<file path="config.mk">
export PLATFORM = ihp-sg13g2
export DESIGN_NAME = temp_spi_reader_flat
export DESIGN_NICKNAME = d
export VERILOG_FILES = /design/src/rtl/temp_spi_reader_if.sv /design/src/rtl/temp_spi_reader.sv /design/src/flat_wrapper.sv
export SDC_FILE = /design/constraint.sdc
export NUM_CORES = 1
export LEC_CHECK = 0
export ABC_CLOCK_PERIOD_IN_PS = 4400
export CAP_MARGIN = 10
export CORE_MARGIN = 24
export CORE_UTILIZATION = 40
export DETAILED_ROUTE_END_ITERATION = 10
export DONT_BUFFER_PORTS = 1
export PLACE_DENSITY = 0.61
export SKIP_CTS_REPAIR_TIMING = 1
export SLEW_MARGIN = 30
export SYNTH_ARGS = -nofsm -noshare
export SYNTH_HDL_FRONTEND = slang
export SYNTH_SLANG_ARGS = --single-unit
</file>
<file path="constraint.sdc">
create_clock -name clk -period 4.4 [get_ports clk]
set_input_delay 0.44 -clock clk [delete_from_list [all_inputs] [get_ports clk]]
set_output_delay 0.44 -clock clk [all_outputs]
set_load 0.1 [all_outputs]
</file>
<file path="src/rtl/temp_spi_reader_if.sv">
// Groups the host strobes and the sensor SPI pins of temp_spi_reader.
// The master modport is the reader; the slave modport is the host and sensor side.
interface temp_spi_reader_if;
  logic        start;
  logic        busy;
  logic        data_valid;
  logic [15:0] temp_data;
  logic        temp_cs_n;
  logic        temp_sc;
  logic        temp_mosi;
  logic        temp_miso;

  modport master (
    input  start, temp_miso,
    output busy, data_valid, temp_data, temp_cs_n, temp_sc, temp_mosi
  );

  modport slave (
    output start, temp_miso,
    input  busy, data_valid, temp_data, temp_cs_n, temp_sc, temp_mosi
  );
endinterface

</file>
<file path="src/rtl/temp_spi_reader.sv">
// SPI temperature sensor reader: one 16-bit MSB-first read per trigger, data_valid 34*CLK_DIV+1 cycles after the trigger edge.
// No backpressure: triggers are taken only in IDLE and dropped while busy; TEMP_AUTO_POLL_EN adds a periodic poll trigger.
module temp_spi_reader #(
  parameter int CLK_DIV     = 25,
  parameter int POLL_CYCLES = 50_000_000
) (
  input  logic               clk,
  input  logic               reset_n,
  temp_spi_reader_if.master  bus
);

  typedef enum logic [2:0] {IDLE, SETUP, SHIFT, HOLD, DONE} state_t;

  state_t      state, state_nxt;
  logic [7:0]  div_cnt;
  logic [4:0]  bit_cnt;
  logic        sc_hi;
  logic [15:0] shreg;
  logic [15:0] data_q;
  logic        div_last;
  logic        trigger;

  // Elaborates an empty marker block when a parameter is out of its legal range.
  if (CLK_DIV < 2 || CLK_DIV > 255 || POLL_CYCLES < 1 || POLL_CYCLES > 67_108_863) begin : g_illegal_params
  end

  assign div_last = (div_cnt == 8'(CLK_DIV - 1));

`ifdef TEMP_AUTO_POLL_EN
  logic [25:0] poll_cnt;
  logic        poll_tick;

  // Free-runs from reset release regardless of busy; ticks landing mid-read are lost.
  always_ff @(posedge clk or negedge reset_n) begin
    if (!reset_n)       poll_cnt <= '0;
    else if (poll_tick) poll_cnt <= '0;
    else                poll_cnt <= poll_cnt + 26'd1;
  end

  assign poll_tick = (poll_cnt == 26'(POLL_CYCLES - 1));
  assign trigger   = bus.start | poll_tick;
`else
  assign trigger   = bus.start;
`endif

  always_ff @(posedge clk or negedge reset_n) begin
    if (!reset_n) state <= IDLE;
    else          state <= state_nxt;
  end

  always_comb begin
    state_nxt = state;
    case (state)
      IDLE:    if (trigger) state_nxt = SETUP;
      SETUP:   if (div_last) state_nxt = SHIFT;
      SHIFT:   if (div_last && sc_hi && bit_cnt == 5'd15) state_nxt = HOLD;
      HOLD:    if (div_last) state_nxt = DONE;
      DONE:    state_nxt = IDLE;
      default: state_nxt = IDLE;
    endcase
  end

  // Every phase begins with div_cnt at 0, so each lasts exactly CLK_DIV cycles.
  always_ff @(posedge clk or negedge reset_n) begin
    if (!reset_n) begin
      div_cnt <= '0;
      bit_cnt <= '0;
      sc_hi   <= 1'b0;
      shreg   <= '0;
      data_q  <= '0;
    end else begin
      if (state == IDLE || state == DONE || div_last) div_cnt <= '0;
      else                                            div_cnt <= div_cnt + 8'd1;

      if (state != SHIFT) sc_hi <= 1'b0;
      else if (div_last)  sc_hi <= ~sc_hi;

      // Sample on the edge that ends the SC-high half, i.e. the SC falling edge.
      if (state == IDLE) begin
        bit_cnt <= '0;
      end else if (state == SHIFT && div_last && sc_hi) begin
        bit_cnt <= bit_cnt + 5'd1;
        shreg   <= {shreg[14:0], bus.temp_miso};
      end

      if (state == HOLD && div_last) data_q <= shreg;
    end
  end

  always_comb begin
    bus.busy       = (state != IDLE);
    bus.temp_cs_n  = !(state == SETUP || state == SHIFT);
    bus.temp_sc    = (state == SHIFT) && sc_hi;
    bus.temp_mosi  = 1'b0;
    bus.data_valid = (state == DONE);
    bus.temp_data  = data_q;
  end

endmodule

</file>
<file path="src/flat_wrapper.sv">
// flat-port wrapper written by rule: the top's interface ports become plain ports
module temp_spi_reader_flat 
#(
  parameter int CLK_DIV     = 25,
  parameter int POLL_CYCLES = 50_000_000
)
  (clk, reset_n, bus_start, bus_temp_miso, bus_busy, bus_data_valid, bus_temp_data, bus_temp_cs_n, bus_temp_sc, bus_temp_mosi);
  temp_spi_reader_if bus_i ();
  input  logic clk;
  input  logic reset_n;
  input wire logic [$bits(bus_i.start)-1:0] bus_start;
  input wire logic [$bits(bus_i.temp_miso)-1:0] bus_temp_miso;
  output wire logic [$bits(bus_i.busy)-1:0] bus_busy;
  output wire logic [$bits(bus_i.data_valid)-1:0] bus_data_valid;
  output wire logic [$bits(bus_i.temp_data)-1:0] bus_temp_data;
  output wire logic [$bits(bus_i.temp_cs_n)-1:0] bus_temp_cs_n;
  output wire logic [$bits(bus_i.temp_sc)-1:0] bus_temp_sc;
  output wire logic [$bits(bus_i.temp_mosi)-1:0] bus_temp_mosi;
  assign bus_i.start = bus_start;
  assign bus_i.temp_miso = bus_temp_miso;
  assign bus_busy = bus_i.busy;
  assign bus_data_valid = bus_i.data_valid;
  assign bus_temp_data = bus_i.temp_data;
  assign bus_temp_cs_n = bus_i.temp_cs_n;
  assign bus_temp_sc = bus_i.temp_sc;
  assign bus_temp_mosi = bus_i.temp_mosi;
  temp_spi_reader #(.CLK_DIV(CLK_DIV), .POLL_CYCLES(POLL_CYCLES)) u_core (.clk(clk), .reset_n(reset_n), .bus(bus_i));
endmodule
</file>
<file path="ihp-sg13g2_excerpts/config.mk">
# From ihp-sg13g2/config.mk (excerpt)
# The design's config.mk overrides what is set with ?=.
export DONT_USE_CELLS += \
sg13g2_lgcp_1 \
sg13g2_sighold \
sg13g2_slgcp_1 \
sg13g2_dfrbp_2
export IO_PLACER_V ?= Metal2
export IO_PLACER_H ?= Metal3
export CORE_MARGIN ?= 17.5
export PLACE_DENSITY ?= 0.65
export MIN_ROUTING_LAYER    ?= Metal2
export MAX_ROUTING_LAYER    ?= Metal5
</file>
<file path="ihp-sg13g2_excerpts/tech.lef">
# From ihp-sg13g2/lef/sg13g2_tech.lef (excerpt)
LAYER Metal1
  TYPE ROUTING ;
  DIRECTION HORIZONTAL ;
  PITCH 0.42 ;
  WIDTH 0.16 ;
END Metal1
LAYER Metal2
  TYPE ROUTING ;
  DIRECTION VERTICAL ;
  PITCH 0.48 ;
  WIDTH 0.20 ;
END Metal2
LAYER Metal3
  TYPE ROUTING ;
  DIRECTION HORIZONTAL ;
  PITCH 0.42 ;
  WIDTH 0.20 ;
END Metal3
LAYER Metal4
  TYPE ROUTING ;
  DIRECTION VERTICAL ;
  PITCH 0.48 ;
  WIDTH 0.20 ;
END Metal4
LAYER Metal5
  TYPE ROUTING ;
  DIRECTION HORIZONTAL ;
  PITCH 0.42 ;
  WIDTH 0.20 ;
END Metal5
# From ihp-sg13g2/lef/sg13g2_stdcell.lef (excerpt)
SITE CoreSite
  CLASS CORE ;
  SIZE 0.48 BY 3.78 ;
END CoreSite
</file>
<file path="ihp-sg13g2_excerpts/setRC.tcl">
# From ihp-sg13g2/setRC.tcl (excerpt)
# kohm/um and pF/um, for estimates until the routed wires are extracted.
set_layer_rc -layer Metal2 -resistance 2.53519E-03 -capacitance 1.69121E-04
set_layer_rc -layer Metal3 -resistance 1.54329E-03 -capacitance 1.82832E-04
set_layer_rc -layer Metal4 -resistance 6.31424E-04 -capacitance 1.66454E-04
set_layer_rc -layer Metal5 -resistance 6.84051E-04 -capacitance 8.57431E-05
set_wire_rc -signal -resistance 2.07259E-03 -capacitance 1.73072E-04
set_wire_rc -clock -resistance 2.48603E-03 -capacitance 1.44812E-04
</file>
<file path="ihp-sg13g2_excerpts/cells.lib">
/* Excerpt of the cell library that the flow read, with its values unchanged. It holds, for a
   selection of cell families, the type with the most instances after synthesis (run 1). It also
   covers part of the worst setup path after layout (run 1). Some of that path's arcs have their
   delay table, in full. Further tables are examples, with their first few index points only.
   Everything else is left out. */
/* ihp-sg13g2/lib/sg13g2_stdcell_typ_1p20V_25C.lib */
library (sg13g2_stdcell_typ_1p20V_25C) {
  delay_model : table_lookup;
  capacitive_load_unit (1,pf);
  leakage_power_unit : "1pW";
  time_unit : "1ns";
  voltage_unit : "1V";
  nom_temperature : 25;
  nom_voltage : 1.2;
  operating_conditions (sg13g2_stdcell_typ_1p20V_25C) {
    process : 1;
    temperature : 25;
    voltage : 1.2;
  }
  lu_table_template (TIMING_DELAY_7x7ds1) {
    variable_1 : input_net_transition;
    variable_2 : total_output_net_capacitance;
  }
  power_lut_template (passive_POWER_7x1ds1) {
    variable_1 : input_transition_time;
  }
  cell (sg13g2_dfrbpq_1) {
    area : 48.9888;
    cell_leakage_power : 510.516;
    pin (Q) {
      direction : "output";
      function : "IQ";
    }
    pin (CLK) {
      direction : "input";
      capacitance : 0.00276968;
      rise_capacitance : 0.00296935;
      fall_capacitance : 0.00253673;
      internal_power () {
        rise_power (passive_POWER_7x1ds1) {
          index_1 ("0.0186, 0.0966");
          values ( \
            "0.0110468, 0.0106605" \
          );
        }
      }
    }
    pin (D) {
      direction : "input";
      capacitance : 0.00141962;
      rise_capacitance : 0.00140953;
      fall_capacitance : 0.00142972;
    }
    pin (RESET_B) {
      direction : "input";
      capacitance : 0.00508666;
      rise_capacitance : 0.00509659;
      fall_capacitance : 0.00507838;
    }
    ff (IQ,IQN) {
      clear : "RESET_B'";
      clocked_on : "CLK";
      next_state : "D";
    }
  }
  cell (sg13g2_inv_1) {
    area : 5.4432;
    cell_leakage_power : 63.0032;
    pin (Y) {
      direction : "output";
      function : "!(A)";
    }
    pin (A) {
      direction : "input";
      capacitance : 0.00286745;
      rise_capacitance : 0.0029192;
      fall_capacitance : 0.00281571;
    }
  }
  cell (sg13g2_mux2_1) {
    area : 18.144;
    cell_leakage_power : 246.339;
    pin (X) {
      direction : "output";
      function : "(!S*A0)+(S*A1)";
    }
    pin (A0) {
      direction : "input";
      capacitance : 0.00278055;
      rise_capacitance : 0.00282301;
      fall_capacitance : 0.00273808;
    }
    pin (A1) {
      direction : "input";
      capacitance : 0.00288461;
      rise_capacitance : 0.0029269;
      fall_capacitance : 0.00284232;
    }
    pin (S) {
      direction : "input";
      capacitance : 0.00505031;
      rise_capacitance : 0.00509659;
      fall_capacitance : 0.00500403;
    }
  }
  cell (sg13g2_nand4_1) {
    area : 10.8864;
    pin (Y) {
      direction : "output";
      function : "!(A*B*C*D)";
      timing () {
        related_pin : "C";
        timing_sense : negative_unate;
        timing_type : combinational;
        cell_fall (TIMING_DELAY_7x7ds1) {
          index_1 ("0.0186, 0.0966, 0.174, 0.3294, 0.6408, 1.263, 2.5074");
          index_2 ("0.001, 0.0234, 0.039, 0.0648, 0.108, 0.18, 0.3");
          values ( \
            "0.0791897, 0.257114, 0.379621, 0.581898, 0.920276, 1.48483, 2.42468", \
            "0.10484, 0.287102, 0.410026, 0.612881, 0.951772, 1.51633, 2.45636", \
            "0.122763, 0.31317, 0.436788, 0.639716, 0.978718, 1.5433, 2.48382", \
            "0.149237, 0.359991, 0.487556, 0.692292, 1.03187, 1.59691, 2.53813", \
            "0.184844, 0.43981, 0.57861, 0.793643, 1.13878, 1.70466, 2.64554", \
            "0.231357, 0.56474, 0.728882, 0.968928, 1.3381, 1.91894, 2.86522", \
            "0.305536, 0.750595, 0.96008, 1.24848, 1.67121, 2.30329, 3.28792" \
          );
        }
      }
    }
    pin (A) {
      direction : "input";
      capacitance : 0.00287103;
      rise_capacitance : 0.00290247;
      fall_capacitance : 0.00283958;
    }
    pin (B) {
      direction : "input";
      capacitance : 0.00301034;
      rise_capacitance : 0.00310698;
      fall_capacitance : 0.00291369;
    }
    pin (C) {
      direction : "input";
      capacitance : 0.00302907;
      rise_capacitance : 0.00313842;
      fall_capacitance : 0.00291972;
    }
    pin (D) {
      direction : "input";
      capacitance : 0.00299934;
      rise_capacitance : 0.00312127;
      fall_capacitance : 0.00287742;
    }
  }
  cell (sg13g2_nor2_1) {
    area : 7.2576;
    cell_leakage_power : 82.9235;
    pin (Y) {
      direction : "output";
      function : "!(A+B)";
    }
    pin (A) {
      direction : "input";
      capacitance : 0.00304068;
      rise_capacitance : 0.00301218;
      fall_capacitance : 0.00306918;
    }
    pin (B) {
      direction : "input";
      capacitance : 0.00291906;
      rise_capacitance : 0.00299277;
      fall_capacitance : 0.00284534;
    }
  }
  cell (sg13g2_nor4_2) {
    area : 21.7728;
    pin (Y) {
      direction : "output";
      function : "!(A+B+C+D)";
      timing () {
        related_pin : "B";
        timing_sense : negative_unate;
        timing_type : combinational;
        cell_rise (TIMING_DELAY_7x7ds1) {
          index_1 ("0.0186, 0.0966, 0.174, 0.3294, 0.6408, 1.263, 2.5074");
          index_2 ("0.001, 0.0468, 0.078, 0.1296, 0.216, 0.36, 0.6");
          values ( \
            "0.106402, 0.381209, 0.565723, 0.870422, 1.38039, 2.23012, 3.64633", \
            "0.131772, 0.407908, 0.592791, 0.898184, 1.40872, 2.25888, 3.6756", \
            "0.148284, 0.429142, 0.614416, 0.91995, 1.43094, 2.28123, 3.69725", \
            "0.171035, 0.469407, 0.655678, 0.961455, 1.47611, 2.32276, 3.73989", \
            "0.198486, 0.541047, 0.735455, 1.04524, 1.55715, 2.40812, 3.82583", \
            "0.229612, 0.652975, 0.869757, 1.19948, 1.724, 2.5772, 3.99471", \
            "0.283305, 0.82364, 1.08197, 1.45514, 2.02385, 2.90841, 4.33699" \
          );
        }
      }
    }
    pin (A) {
      direction : "input";
      capacitance : 0.00575888;
      rise_capacitance : 0.00569235;
      fall_capacitance : 0.0058254;
    }
    pin (B) {
      direction : "input";
      capacitance : 0.00571716;
      rise_capacitance : 0.00569981;
      fall_capacitance : 0.0057345;
    }
    pin (C) {
      direction : "input";
      capacitance : 0.00567206;
      rise_capacitance : 0.00570015;
      fall_capacitance : 0.00564397;
    }
    pin (D) {
      direction : "input";
      capacitance : 0.00553397;
      rise_capacitance : 0.00571868;
      fall_capacitance : 0.00534926;
    }
  }
}
</file>
# ---- The excerpt's cells in the synthesized netlist (run 1)
# cell_type count area_um2
set synth_cells_by_type {}
lappend synth_cells_by_type {dfrbpq_1 49 2400.5}
lappend synth_cells_by_type {mux2_1 27 489.9}
lappend synth_cells_by_type {nor2_1 13 94.3}
lappend synth_cells_by_type {inv_1 9 49.0}
lappend synth_cells_by_type {nand4_1 5 54.4}
lappend synth_cells_by_type {nor4_2 2 43.5}
lappend synth_cells_by_type {{types not in the excerpt (23)} 59 694.9}
lappend synth_cells_by_type {total 164 3826.6}

# ---- Slew, load and delay along the final worst setup path (run 1)
# Loads are pin plus wire capacitance. Wire resistance can move a delay away from a plain table lookup.
dict set report layout_launch {
  path_type {register -> register}
  launch_clk_at_ns 0.2246
}
# cell_type pins edges input_wire_delay_ns in_slew_ns fanout load_cap_pF cell_delay_ns
set layout_path_arcs {}
lappend layout_path_arcs {dfrbpq_1 {CLK -> Q} {rise -> fall} 0.0000 0.0448 6 0.0301 0.2364}
lappend layout_path_arcs {nor4_2 {B -> Y} {fall -> rise} 0.0004 0.0976 2 0.0074 0.1706}
lappend layout_path_arcs {nand4_1 {C -> Y} {rise -> fall} 0.0000 0.1258 8 0.0387 0.4170}
lappend layout_path_arcs {nor4_2 {D -> Y} {fall -> rise} 0.0005 0.4398 6 0.0450 0.4726}
lappend layout_path_arcs {buf_1 {A -> X} {rise -> rise} 0.0009 0.4723 7 0.0463 0.2870}
lappend layout_path_arcs {mux2_2 {S -> X} {rise -> fall} 0.0004 0.1948 1 0.0029 0.2220}
dict set report layout_capture {
  arrival_ns 2.0325
  required_ns 4.5116
  path_slack_ns 2.4792
}

==> results of run 1 <==
how the worst max path moves through the flow:
stage,from,to,slack (ns),cells past startpoint
finish,u_core.div_cnt[0],u_core.bus.temp_data[5],2.48,5
global placement,u_core.div_cnt[0],u_core.bus.temp_data[4],2.53,5
CTS,u_core.div_cnt[0],u_core.bus.temp_data[4],2.45,5
global route,u_core.div_cnt[0],u_core.bus.temp_data[4],2.28,5
floorplan,u_core.div_cnt[0],u_core.bus.temp_data[10],3.00,6
detailed placement,u_core.div_cnt[0],u_core.bus.temp_data[5],2.47,5
metrics by stage:
stage / utilization / setup WS, ns
finish: 0.429 / 2.48
global route: 0.429 / 2.28
CTS: 0.429 / 2.45
detailed placement: 0.411 / 2.47
global placement: 0.411 / 2.53
floorplan: - / 3.00
cells in the final DEF (no fill, tap or decap):
cell / instances
sg13g2_xor2_1: 4
sg13g2_inv_1: 16
sg13g2_nor4_1: 1
sg13g2_nor2b_1: 2
sg13g2_buf_4: 9
sg13g2_or2_1: 1
sg13g2_a221oi_1: 1
sg13g2_nor2_2: 1
sg13g2_nand4_1: 5
sg13g2_xnor2_1: 5
sg13g2_a21oi_1: 5
sg13g2_nand2b_1: 1
sg13g2_buf_1: 5
sg13g2_mux2_1: 27
sg13g2_or4_1: 1
sg13g2_nor4_2: 2
sg13g2_or3_1: 1
sg13g2_and2_1: 3
sg13g2_and4_1: 2
sg13g2_nand2_1: 4
sg13g2_mux2_2: 7
sg13g2_tielo: 1
sg13g2_o21ai_1: 4
sg13g2_nor3_1: 4
sg13g2_dfrbpq_1: 49
sg13g2_nor2_1: 13
sg13g2_nand3_1: 4
worst reg2reg max path, delay by kind of cell, from the launching register on:
family / cells / stage delay (ns)
AND/OR/NAND/NOR: 3 / 1.06
buffers and inverters: 1 / 0.29
flip-flops: 1 / 0.24
multiplexers: 1 / 0.22
layer usage:
metal	GRT usage	vias to the layer above
Metal1	-	625
Metal4	0.000214	0
Metal2	0.0849	553
Metal3	0.0643	8
Metal5	0	-
power groups by stage:
stage / registers, µW / clock network, µW / logic [µW]
finish: 597 / 178 / 1.71
global route: 595 / 204 / 1.74
CTS: 596 / 183 / 1.65
detailed placement: 605 / 0 / 1.65
global placement: 605 / 0 / 1.65
floorplan: 605 / 0 / 1.83
cell type report:
class                           instances  area [µm²]  area share
Inverter                                9        49.0      0.0124
Sequential cell                        49        2400       0.607
Timing Repair Buffer                    5        36.3     0.00918
Clock inverter                          7        38.1     0.00964
Clock buffer                            9         131      0.0330
Multi-Input combinational cell         98        1290       0.327
Tie cell                                1        7.26     0.00184
flip-flops by register name, indices dropped and copies added, names as in the netlist:
register,count
u_core.bit_cnt,5
u_core.div_cnt,8
u_core.state,3
u_core.sc_hi,1
u_core.shreg,16
u_core.bus.temp_data,16
cell families after synthesis:
family / after synthesis
DFF: 49
and+or+nand+nor: 45
muxes: 34
buffers and inverters: 16
AOI/OAI and AO/OA: 10
xor gates and xnor gates: 9
other: 1
==> parameters.txt, run 1 <==
Parameter                              Value

Status
  Outcome ... complete, no violations

Yosys
  Post-synth top area cell ... sg13g2_dfrbpq_1
  Leading cell type by number of instances after synthesis ... sg13g2_dfrbpq_1
  Main combinational cell family by area after synthesis ... multiplexers
  Synthesis warning total ... 1
  Parity-gate share of the synthesized area counting xor and xnor cells ... 0.0341
  Top area cells in the synthesized netlist ... sg13g2_dfrbpq_1 (63%), sg13g2_mux2_1 (13%), sg13g2_mux2_2 (3.7%)
  Total standard cell area after synthesis ... 3830 µm²
  Fraction of synthesized cell area taken by the top area cell type ... 0.627
  Net Count, Synth ... 168
  Post-synthesis simple-gate area fraction ... 0.114
  Synthesized flop and latch total ... 49
  Prevailing post-synth register cell ... sg13g2_dfrbpq_1
  Commonest cells in the netlist ... sg13g2_dfrbpq_1 (49), sg13g2_mux2_1 (27), sg13g2_nor2_1 (13)
  Share of synthesized area spent on multiplexers ... 0.165
  Compound-gate portion of the synthesized area ... 0.0251
  Synthesized instance count ... about 160
  Average cell area after synthesis ... between 20 and 25 µm²
  Post-synthesis cell type count ... 29
  Sequential fraction of the synthesis area ... 0.627

Clocking
  Number of buffers added by the clock tree synthesis step ... 9
  Level count of the clock H-tree ... 3
  Clock latency on the worst-skew pair ... 0.23 ns
  Number of buffers on the longest clock path ... 2
  Library cell used as clock root buffer ... sg13g2_buf_4
  Total clock sinks ... 49
  Clock-pin slew reported for the worst setup and hold paths after clock tree synthesis ... 0.05 ns
  Clock tree from TritonCTS ... done

Routing
  Top routing layer in use ... Metal4
  Average via count per standard cell ... roughly 6.7
  Number of optimization iterations in the first detailed-route pass ... 4
  Metal2 Routed Length ... about 2600 µm
  Average wire length per cell after detail routing ... 29.3 µm
  Wire length reported by the detailed router ... roughly 5200 µm
  Routed length on Metal4 ... 51 µm
  Number of design-rule violations left by the first detailed-router iteration ... 73
  Post-route DRC violation count ... 0
  Number of routed nets with antenna violations ... 0
  Routed vias ... roughly 1200
  Metal3 wirelength from detailed routing ... roughly 2600 µm

Cells and area
  Share of post-route cells with drive strength above 1 ... 0.107
  Final instance count without filler cells ... between 150 and 200
  Fin nets ... about 180
  Post-route cell area ... 3950 µm²
  Area growth, synth to finish ... 3.32%
  Number of inserted filler cells in the final layout ... 528
  Antenna diode count ... 0

Floorplanning
  Die Y ... approximately 150 µm
  Core ar. ... roughly 9200 µm²
  Number of primary I/O pins ... 25
  Initial core utilization ... 0.416
  Die W ... between 100 and 150 µm
  Full die area ... about 21000 µm²
  Number of tapcells ... 0
  Row count ... 25

Setup path
  Critical path, cell by cell ... nor4_2 > nand4_1 > nor4_2 > buf_1 > mux2_2
  Capture instance of the worst register-to-register path ... u_core.bus.temp_data[5]
  Cell type group with the largest total delay on the critical path ... simple AND/OR/NAND/NOR gates
  Launch instance of the worst register-to-register path ... u_core.div_cnt[0]
  Stage delay of the slowest cell on the critical path ... 0.47 ns
  R2R Setup Slk ... around 2.5 ns
  Critical Path End Type ... register
  Crit start category ... register
  Buffers and inverters on the worst path ... 1
  Crit path required time ... 4.51 ns
  Worst setup path class ... reg -> reg
  Maximum fanout encountered on the critical timing path ... 8
  Slowest cell on the critical path ... sg13g2_nor4_2
  Arrival time of the worst setup path ... 2.03 ns
  Worst path most repeated cell ... sg13g2_nor4_2
  Number of cells on the worst reg-to-reg path ... 5

Pwr
  Logic gate share of total power ... 0.002
  Net load switching power ... ~99 µW
  P per Cell Area ... about 200 nW/µm²
  Internal Pwr Total ... 677 µW
  Peak supply drop ... 1500 µV
  Sequential power share ... 0.769
  Final Total Pwr ... 776 µW
  Static power due to leakage ... 0.349 µW
  Switching Fraction ... 0.127
  Clock share of power ... 0.229

Run
  Maximum Capacitance Violations ... 0

Placed design
  Post-DP HPWL ... between 3000 and 4000 µm
  Placed Cells incl. Taps ... between 150 and 200
  Placer congestion estimate ... about 0.48
  Instance area at placement ... approximately 3800 µm²
  IO Port Bufs ... 0

STA
  Number of endpoints failing setup at the final stage ... 0
  Final period util ... 0.437
  Count of endpoints failing hold in the final timing report ... 0
  Number of slew-limit violations in the final report ... 0
  Final critical delay including setup and external delays ... 1.92 ns
  Setup TNS ... 0 ns
  WHS ... ~0.31 ns
  Tightest Pin Transition ... around 0.59 ns
  Skew final ... between 0.004 and 0.005 ns
  Pins over their fanout limit ... 0
  Highest clock rate ... roughly 520 MHz
  RSZ-0062 raised after global routing ... false
  Worst-case headroom to the max-slew limit ... 0.765

Global route
  Total track usage ... 0.0368
  Sum of overflow across all layers after global routing ... 0
  Via count of the first global-routing pass ... roughly 1300
  Antenna violations before repair ... 0
  Largest net degree at the start of global routing ... 50
  Wire length of the first global-routing pass ... between 8000 and 9000 µm

Min path
  Path category of the worst min-delay check ... in -> async
No activity file was read; power rests on OpenSTA's default activity.
==> inputs of run 2 (changes only) <==
--- a/config.mk
+++ b/config.mk
@@ -5,13 +5,14 @@
 export SDC_FILE = /design/constraint.sdc
 export NUM_CORES = 1
 export LEC_CHECK = 0
-export ABC_CLOCK_PERIOD_IN_PS = 4400
+export ABC_AREA = 1
+export ABC_CLOCK_PERIOD_IN_PS = 1700
 export CAP_MARGIN = 10
 export CORE_MARGIN = 24
 export CORE_UTILIZATION = 40
 export DETAILED_ROUTE_END_ITERATION = 10
 export DONT_BUFFER_PORTS = 1
-export PLACE_DENSITY = 0.61
+export PLACE_DENSITY = 0.63
 export SKIP_CTS_REPAIR_TIMING = 1
 export SLEW_MARGIN = 30
 export SYNTH_ARGS = -nofsm -noshare
==> constraint.sdc (replaced) <==
create_clock -name clk -period 1.7 [get_ports clk]
set_input_delay 0.17 -clock clk [delete_from_list [all_inputs] [get_ports clk]]
set_output_delay 0.17 -clock clk [all_outputs]
set_load 0.1 [all_outputs]
==> parameters.txt, run 2 <==
Parameter                              Value

Cells and area
  Share of post-route cells with drive strength above 1 ... 0.136
  Final instance count without filler cells ... roughly 270
  Final design utilization ... 0.423
  Fin nets ... around 260
  Antenna diode count ... 0
  Post-route cell area ... 4210 µm²
  Area growth, synth to finish ... 1.98%
  Top library cells by usage in the layout, fill and taps aside ... sg13g2_dfrbpq_1 (49), sg13g2_nand2_1 (48), sg13g2_inv_1 (37)
  Leading cell type in the layout, fill and taps excluded ... sg13g2_dfrbpq_1

Floorplanning
  Core ar. ... approximately 10000 µm²
  Die W ... between 100 and 150 µm
  Full die area ... around 22000 µm²
  Number of tapcells ... 0
  Initial core utilization ... 0.415
  Number of primary I/O pins ... 25
  Row count ... 26
  Die Y ... between 100 and 150 µm

Status
  Outcome ... complete, no violations

Routing
  Post-route DRC violation count ... 0
  Wire length reported by the detailed router ... 5910 µm
  Average wire length per cell after detail routing ... 22.3 µm
  Metal2 Routed Length ... between 3000 and 4000 µm
  Number of routed nets with antenna violations ... 0
  Routed length on Metal4 ... about 130 µm
  Average via count per standard cell ... slightly below 6
  Routed vias ... 1531
  Number of optimization iterations in the first detailed-route pass ... 4
  Number of design-rule violations left by the first detailed-router iteration ... 82
  Metal3 wirelength from detailed routing ... around 2600 µm

STA
  Pins over their fanout limit ... 0
  Number of slew-limit violations in the final report ... 0
  Highest clock rate ... 735 MHz
  Final period util ... 0.801
  WHS ... 0.0351 ns
  Final critical delay including setup and external delays ... 1.36 ns
  Skew final ... between 0.003 and 0.004 ns
  Number of endpoints failing setup at the final stage ... 0
  Setup TNS ... 0 ns
  Count of endpoints failing hold in the final timing report ... 0
  Tightest Pin Transition ... between 0.4 and 0.5 ns
  Worst-case headroom to the max-slew limit ... 0.816
  RSZ-0062 raised after global routing ... false

Yosys
  Prevailing post-synth register cell ... sg13g2_dfrbpq_1
  Post-synthesis simple-gate area fraction ... 0.242
  Net Count, Synth ... 247
  Leading cell type by number of instances after synthesis ... sg13g2_dfrbpq_1
  Parity-gate share of the synthesized area counting xor and xnor cells ... 0.00702
  Synthesized instance count ... roughly 240
  Share of synthesized area spent on multiplexers ... 0
  Top area cells in the synthesized netlist ... sg13g2_dfrbpq_1 (58%), sg13g2_nand2_1 (8.4%), sg13g2_o21ai_1 (7.5%)
  Commonest cells in the netlist ... sg13g2_dfrbpq_1 (49), sg13g2_nand2_1 (48), sg13g2_o21ai_1 (34)
  Fraction of synthesized cell area taken by the top area cell type ... 0.581
  Compound-gate portion of the synthesized area ... 0.0834
  Synthesis warning total ... 1
  Average cell area after synthesis ... between 15 and 20 µm²
  Post-synthesis cell type count ... 25
  Post-synth top area cell ... sg13g2_dfrbpq_1
  Synthesized flop and latch total ... ~50
  Sequential fraction of the synthesis area ... 0.581
  Total standard cell area after synthesis ... a little over 4000 µm²
  Main combinational cell family by area after synthesis ... simple AND/OR/NAND/NOR gates

Clocking
  Clock latency on the worst-skew pair ... 0.23 ns
  Level count of the clock H-tree ... 3
  Number of buffers on the longest clock path ... 2
  Total clock sinks ... approximately 50
  Clock tree from TritonCTS ... done
  Library cell used as clock root buffer ... sg13g2_buf_4
  Clock-pin slew reported for the worst setup and hold paths after clock tree synthesis ... roughly 0.05 ns
  Number of buffers added by the clock tree synthesis step ... 9

Global route
  Largest net degree at the start of global routing ... 50
  Antenna violations before repair ... 0
  Total track usage ... 0.0399
  Metal2 capacity usage during global routing ... 0.0988
  Via count of the first global-routing pass ... about 1600
  GR Metal3 Demand/Resource ... 0.0648
  Most heavily used metal layer in global routing ... Metal2
  Sum of overflow across all layers after global routing ... 0
  Wire length of the first global-routing pass ... slightly below 10000 µm
  Fraction of Metal4 tracks used by global routing ... 0

Placed design
  IO Port Bufs ... 0
  Post-DP HPWL ... between 4000 and 5000 µm
  Placed Cells incl. Taps ... 249
  Placer congestion estimate ... around 0.46
  Instance area at placement ... between 4000 and 5000 µm²

Pwr
  Static power due to leakage ... about 0.37 µW
  P per Cell Area ... about 610 nW/µm²
  Peak supply drop ... roughly 3200 µV

Setup path
  Critical Path End Type ... output port
  Crit path required time ... 1.53 ns
  Worst setup path class ... reg -> out
  Arrival time of the worst setup path ... roughly 1.2 ns
  Crit start category ... register
  Maximum fanout encountered on the critical timing path ... 6

Min path
  Path category of the worst min-delay check ... in -> async

Run
  Maximum Capacitance Violations ... 0
run 2: cell count changes in the layout (fill, tap and decap cells not counted), sizes merged, moves of 6 or more:
cell / previous run / this run
nor2b: 2 / 8
inv: 16 / 37
mux2: 34 / 0
nor3: 4 / 10
nor2: 14 / 20
buf: 14 / 23
nand2: 4 / 67
o21ai: 4 / 34
run 2: through the flow:
step	power (µW)	setup WS [ns]
2_1_floorplan	2070	0.328
5_1_grt	2710	0.213
3_3_place_gp	2150	0.499
3_5_place_dp	2160	0.467
6_report	2590	0.339
4_1_cts	2620	0.310
run 2: layout make-up:
class / instances / area (µm²)
clock inverters: 7 / 38.1
tie cells: 1 / 7.26
fillers: 603 / 5740
repair buffers: 14 / 102
multi-input cells: 155 / 1370
flip-flops and latches: 49 / 2400
inverters: 30 / 163
clock buffers: 9 / 131
run 2: kinds of logic (layout without fill, tap and decap cells):
kind of cell,count (synthesis),after routing
buf+inv,38,60
flops,49,49
compound gates,38,38
simple gates,115,115
xor+xnor,2,2
other cells,1,1
run 2: path summary, 6_finish.rpt:
| kind | to | from | slack, ns | cells past startpoint |
|---|---|---|---|---|
| worst max-delay path | bus_busy | u_core.state[1] | 0.34 | 5 |
| worst min-delay path | u_core.bus.temp_data[5] | reset_n | 0.04 | 0 |
| worst max register to register | u_core.bit_cnt[2] | u_core.state[2] | 0.45 | 8 |
| worst min register to register | u_core.div_cnt[0] | u_core.div_cnt[0] | 0.27 | 1 |
| max in group asynchronous | u_core.div_cnt[0] | reset_n | 1.63 | 0 |
| min in group clk | u_core.shreg[0] | bus_temp_miso | 0.06 | 2 |
run 2: critical path, stage by stage (launching register included):
cell,delay [ns]
sg13g2_dfrbpq_1,0.22
sg13g2_nor2_1,0.10
sg13g2_inv_1,0.07
sg13g2_nor2_2,0.11
sg13g2_inv_1,0.13
sg13g2_buf_1,0.32
run 2: where the power goes:
part           total [µW]  internal, µW  switching, µW
Sequential           1710          1660           48.0
Combinational         422           112            310
Clock                 461           207            254
run 2: metal layers:
layer	vias up	part of all wire
Metal4	0	0.022
Metal3	12	0.44
Metal5	-	0
Metal2	672	0.53
Metal1	847	-
==> inputs of run 3 (changes only) <==
--- a/config.mk
+++ b/config.mk
@@ -6,7 +6,7 @@
 export NUM_CORES = 1
 export LEC_CHECK = 0
 export ABC_AREA = 1
-export ABC_CLOCK_PERIOD_IN_PS = 1700
+export ABC_CLOCK_PERIOD_IN_PS = 1200
 export CAP_MARGIN = 10
 export CORE_MARGIN = 24
 export CORE_UTILIZATION = 40
==> constraint.sdc (replaced) <==
create_clock -name clk -period 1.2 [get_ports clk]
set_input_delay 0.12 -clock clk [delete_from_list [all_inputs] [get_ports clk]]
set_output_delay 0.12 -clock clk [all_outputs]
set_load 0.1 [all_outputs]
==> parameters.txt, run 3 (same netlist as run 2, synthesis figures left out) <==
Parameter                              Value

STA
  Number of slew-limit violations in the final report ... 0
  Final critical delay including setup and external delays ... ~1.1 ns
  Count of endpoints failing hold in the final timing report ... 0
  Final period util ... 0.913
  RSZ-0062 raised after global routing ... true
  Highest clock rate ... between 900 and 1000 MHz
  Worst setup margin ... 0.104 ns
  Skew final ... 0.00362 ns
  Pins over their fanout limit ... 1
  Worst-case headroom to the max-slew limit ... 0.827
  Number of endpoints failing setup at the final stage ... 0
  Tightest Pin Transition ... about 0.43 ns
  Setup TNS ... 0 ns

Pwr
  Internal Pwr Total ... 2860 µW
  Logic gate share of total power ... 0.183
  Clock share of power ... 0.174
  Net load switching power ... around 900 µW
  Final Total Pwr ... between 3000 and 4000 µW
  Switching Fraction ... 0.239
  Sequential power share ... 0.643
  Peak supply drop ... ~5400 µV
  P per Cell Area ... 831 nW/µm²
  Static power due to leakage ... approximately 0.35 µW

Setup path
  Slowest cell on the critical path ... sg13g2_dfrbpq_1
  CP Launch Point ... u_core.div_cnt[6]
  Stage delay of the slowest cell on the critical path ... about 0.22 ns
  Arrival time of the worst setup path ... 1.20 ns
  R2R Setup Slk ... 0.10 ns
  Launch instance of the worst register-to-register path ... u_core.div_cnt[6]
  Worst setup path class ... reg -> reg
  Crit path capture ... u_core.bus.temp_data[12]
  Critical path, cell by cell ... nor2_1 > nand2_1 > nor3_2 > nand2_2 > buf_2 > buf_1 > o21ai_1
  Capture instance of the worst register-to-register path ... u_core.bus.temp_data[12]
  Crit start category ... register
  Critical Path End Type ... register
  Number of cells on the worst reg-to-reg path ... 7
  Crit path required time ... roughly 1.3 ns
  Maximum fanout encountered on the critical timing path ... 6

Floorplanning
  Die W ... ~150 µm
  Number of tapcells ... 0
  Core ar. ... 9950 µm²
  Initial core utilization ... 0.415
  Full die area ... 22400 µm²
  Number of primary I/O pins ... 25
  Row count ... 26
  Die Y ... 150 µm

Cells and area
  Leading cell type in the layout, fill and taps excluded ... sg13g2_nand2_1
  Number of inserted filler cells in the final layout ... roughly 600
  Area growth, synth to finish ... 9.57%
  Antenna diode count ... 0
  Share of post-route cells with drive strength above 1 ... 0.177
  Top library cells by usage in the layout, fill and taps aside ... sg13g2_nand2_1 (48), sg13g2_dfrbpq_1 (47), sg13g2_inv_1 (36)
  Fin nets ... between 200 and 300
  Final instance count without filler cells ... 293
  Post-route cell area ... 4530 µm²

Global route
  Fraction of Metal4 tracks used by global routing ... 0
  GR Metal3 Demand/Resource ... 0.0592
  Via count of the first global-routing pass ... approximately 1700
  Most heavily used metal layer in global routing ... Metal2
  Antenna violations before repair ... 0
  Total track usage ... 0.0392
  Wire length of the first global-routing pass ... ~10000 µm
  Sum of overflow across all layers after global routing ... 0
  Metal2 capacity usage during global routing ... 0.103
  Largest net degree at the start of global routing ... 50

Placed design
  IO Port Bufs ... 0
  Placer congestion estimate ... ~0.45
  Instance area at placement ... between 4000 and 5000 µm²
  Worst-case setup slack after placement ... 0.0835 ns
  Placed Cells incl. Taps ... roughly 270
  Post-DP HPWL ... roughly 4200 µm

Clocking
  Clock-pin slew reported for the worst setup and hold paths after clock tree synthesis ... about 0.05 ns
  Number of buffers added by the clock tree synthesis step ... 9
  Total clock sinks ... 49
  Number of buffers on the longest clock path ... 2
  Clock latency on the worst-skew pair ... roughly 0.24 ns
  Level count of the clock H-tree ... 3
  Clock tree from TritonCTS ... done
  Library cell used as clock root buffer ... sg13g2_buf_4

Min path
  Path category of the worst min-delay check ... in -> async

Routing
  Routed vias ... 1624
  Post-route DRC violation count ... 0
  Wire length reported by the detailed router ... just over 6000 µm
  Average via count per standard cell ... 5.54
  Number of design-rule violations left by the first detailed-router iteration ... 92
  Average wire length per cell after detail routing ... between 20 and 25 µm
  Number of routed nets with antenna violations ... 0
  Number of optimization iterations in the first detailed-route pass ... 4

Status
  Failing checks ... fanout limit
  Outcome ... complete, but fails checks

Run
  Maximum Capacitance Violations ... 0
[run 3: critical path, delay by kind of cell (launching register included)]
kind / cells / cell delay [ns]
AND/OR/NAND/NOR: 4 / 0.40
buffers and inverters: 2 / 0.24
flip-flops: 1 / 0.22
AO/OA/AOI/OAI: 1 / 0.11
[run 3: power groups by stage]
stage          clock network (µW)  registers, µW  logic [µW]
2_1_floorplan                   0           2440         508
3_3_place_gp                    0           2440         629
3_5_place_dp                    0           2450         624
4_1_cts                       679           2410         628
5_1_grt                       754           2430         763
6_report                      656           2420         688
[run 3: worst min-delay path by stage]
stage / slack [ns] / to / from
final: 0.1 / u_core.bus.temp_data[3] / reset_n
after floorplan: 0.22 / u_core.bit_cnt[0] / reset_n
after global routing: 0.08 / u_core.bus.temp_data[3] / reset_n
after CTS: -0.03 / u_core.shreg[0] / bus_temp_miso
after global placement: 0.23 / u_core.shreg[0] / bus_temp_miso
after detailed placement: 0.23 / u_core.shreg[0] / bus_temp_miso
[run 3: through the flow]
stage	utilization	hold WS, ns
5_1_grt	0.455	0.0759
6_report	0.455	0.0978
3_5_place_dp	0.422	0.227
2_1_floorplan	-	0.217
4_1_cts	0.439	-0.0270
3_3_place_gp	0.422	0.230
[run 3: final cells by class]
class	instances	area [µm²]	area share
clock buffers	9	131	0.0288
clock inverters	7	38.1	0.00841
inverters	30	165	0.0365
multi-input cells	155	1380	0.305
flip-flops and latches	49	2400	0.531
tie cells	1	7.26	0.00160
repair buffers	42	403	0.0889
[run 3: metal layers]
metal	routed length, µm	vias up
Metal5	6	-
Metal4	24	2
Metal3	2560	9
Metal2	3450	716
Metal1	-	897
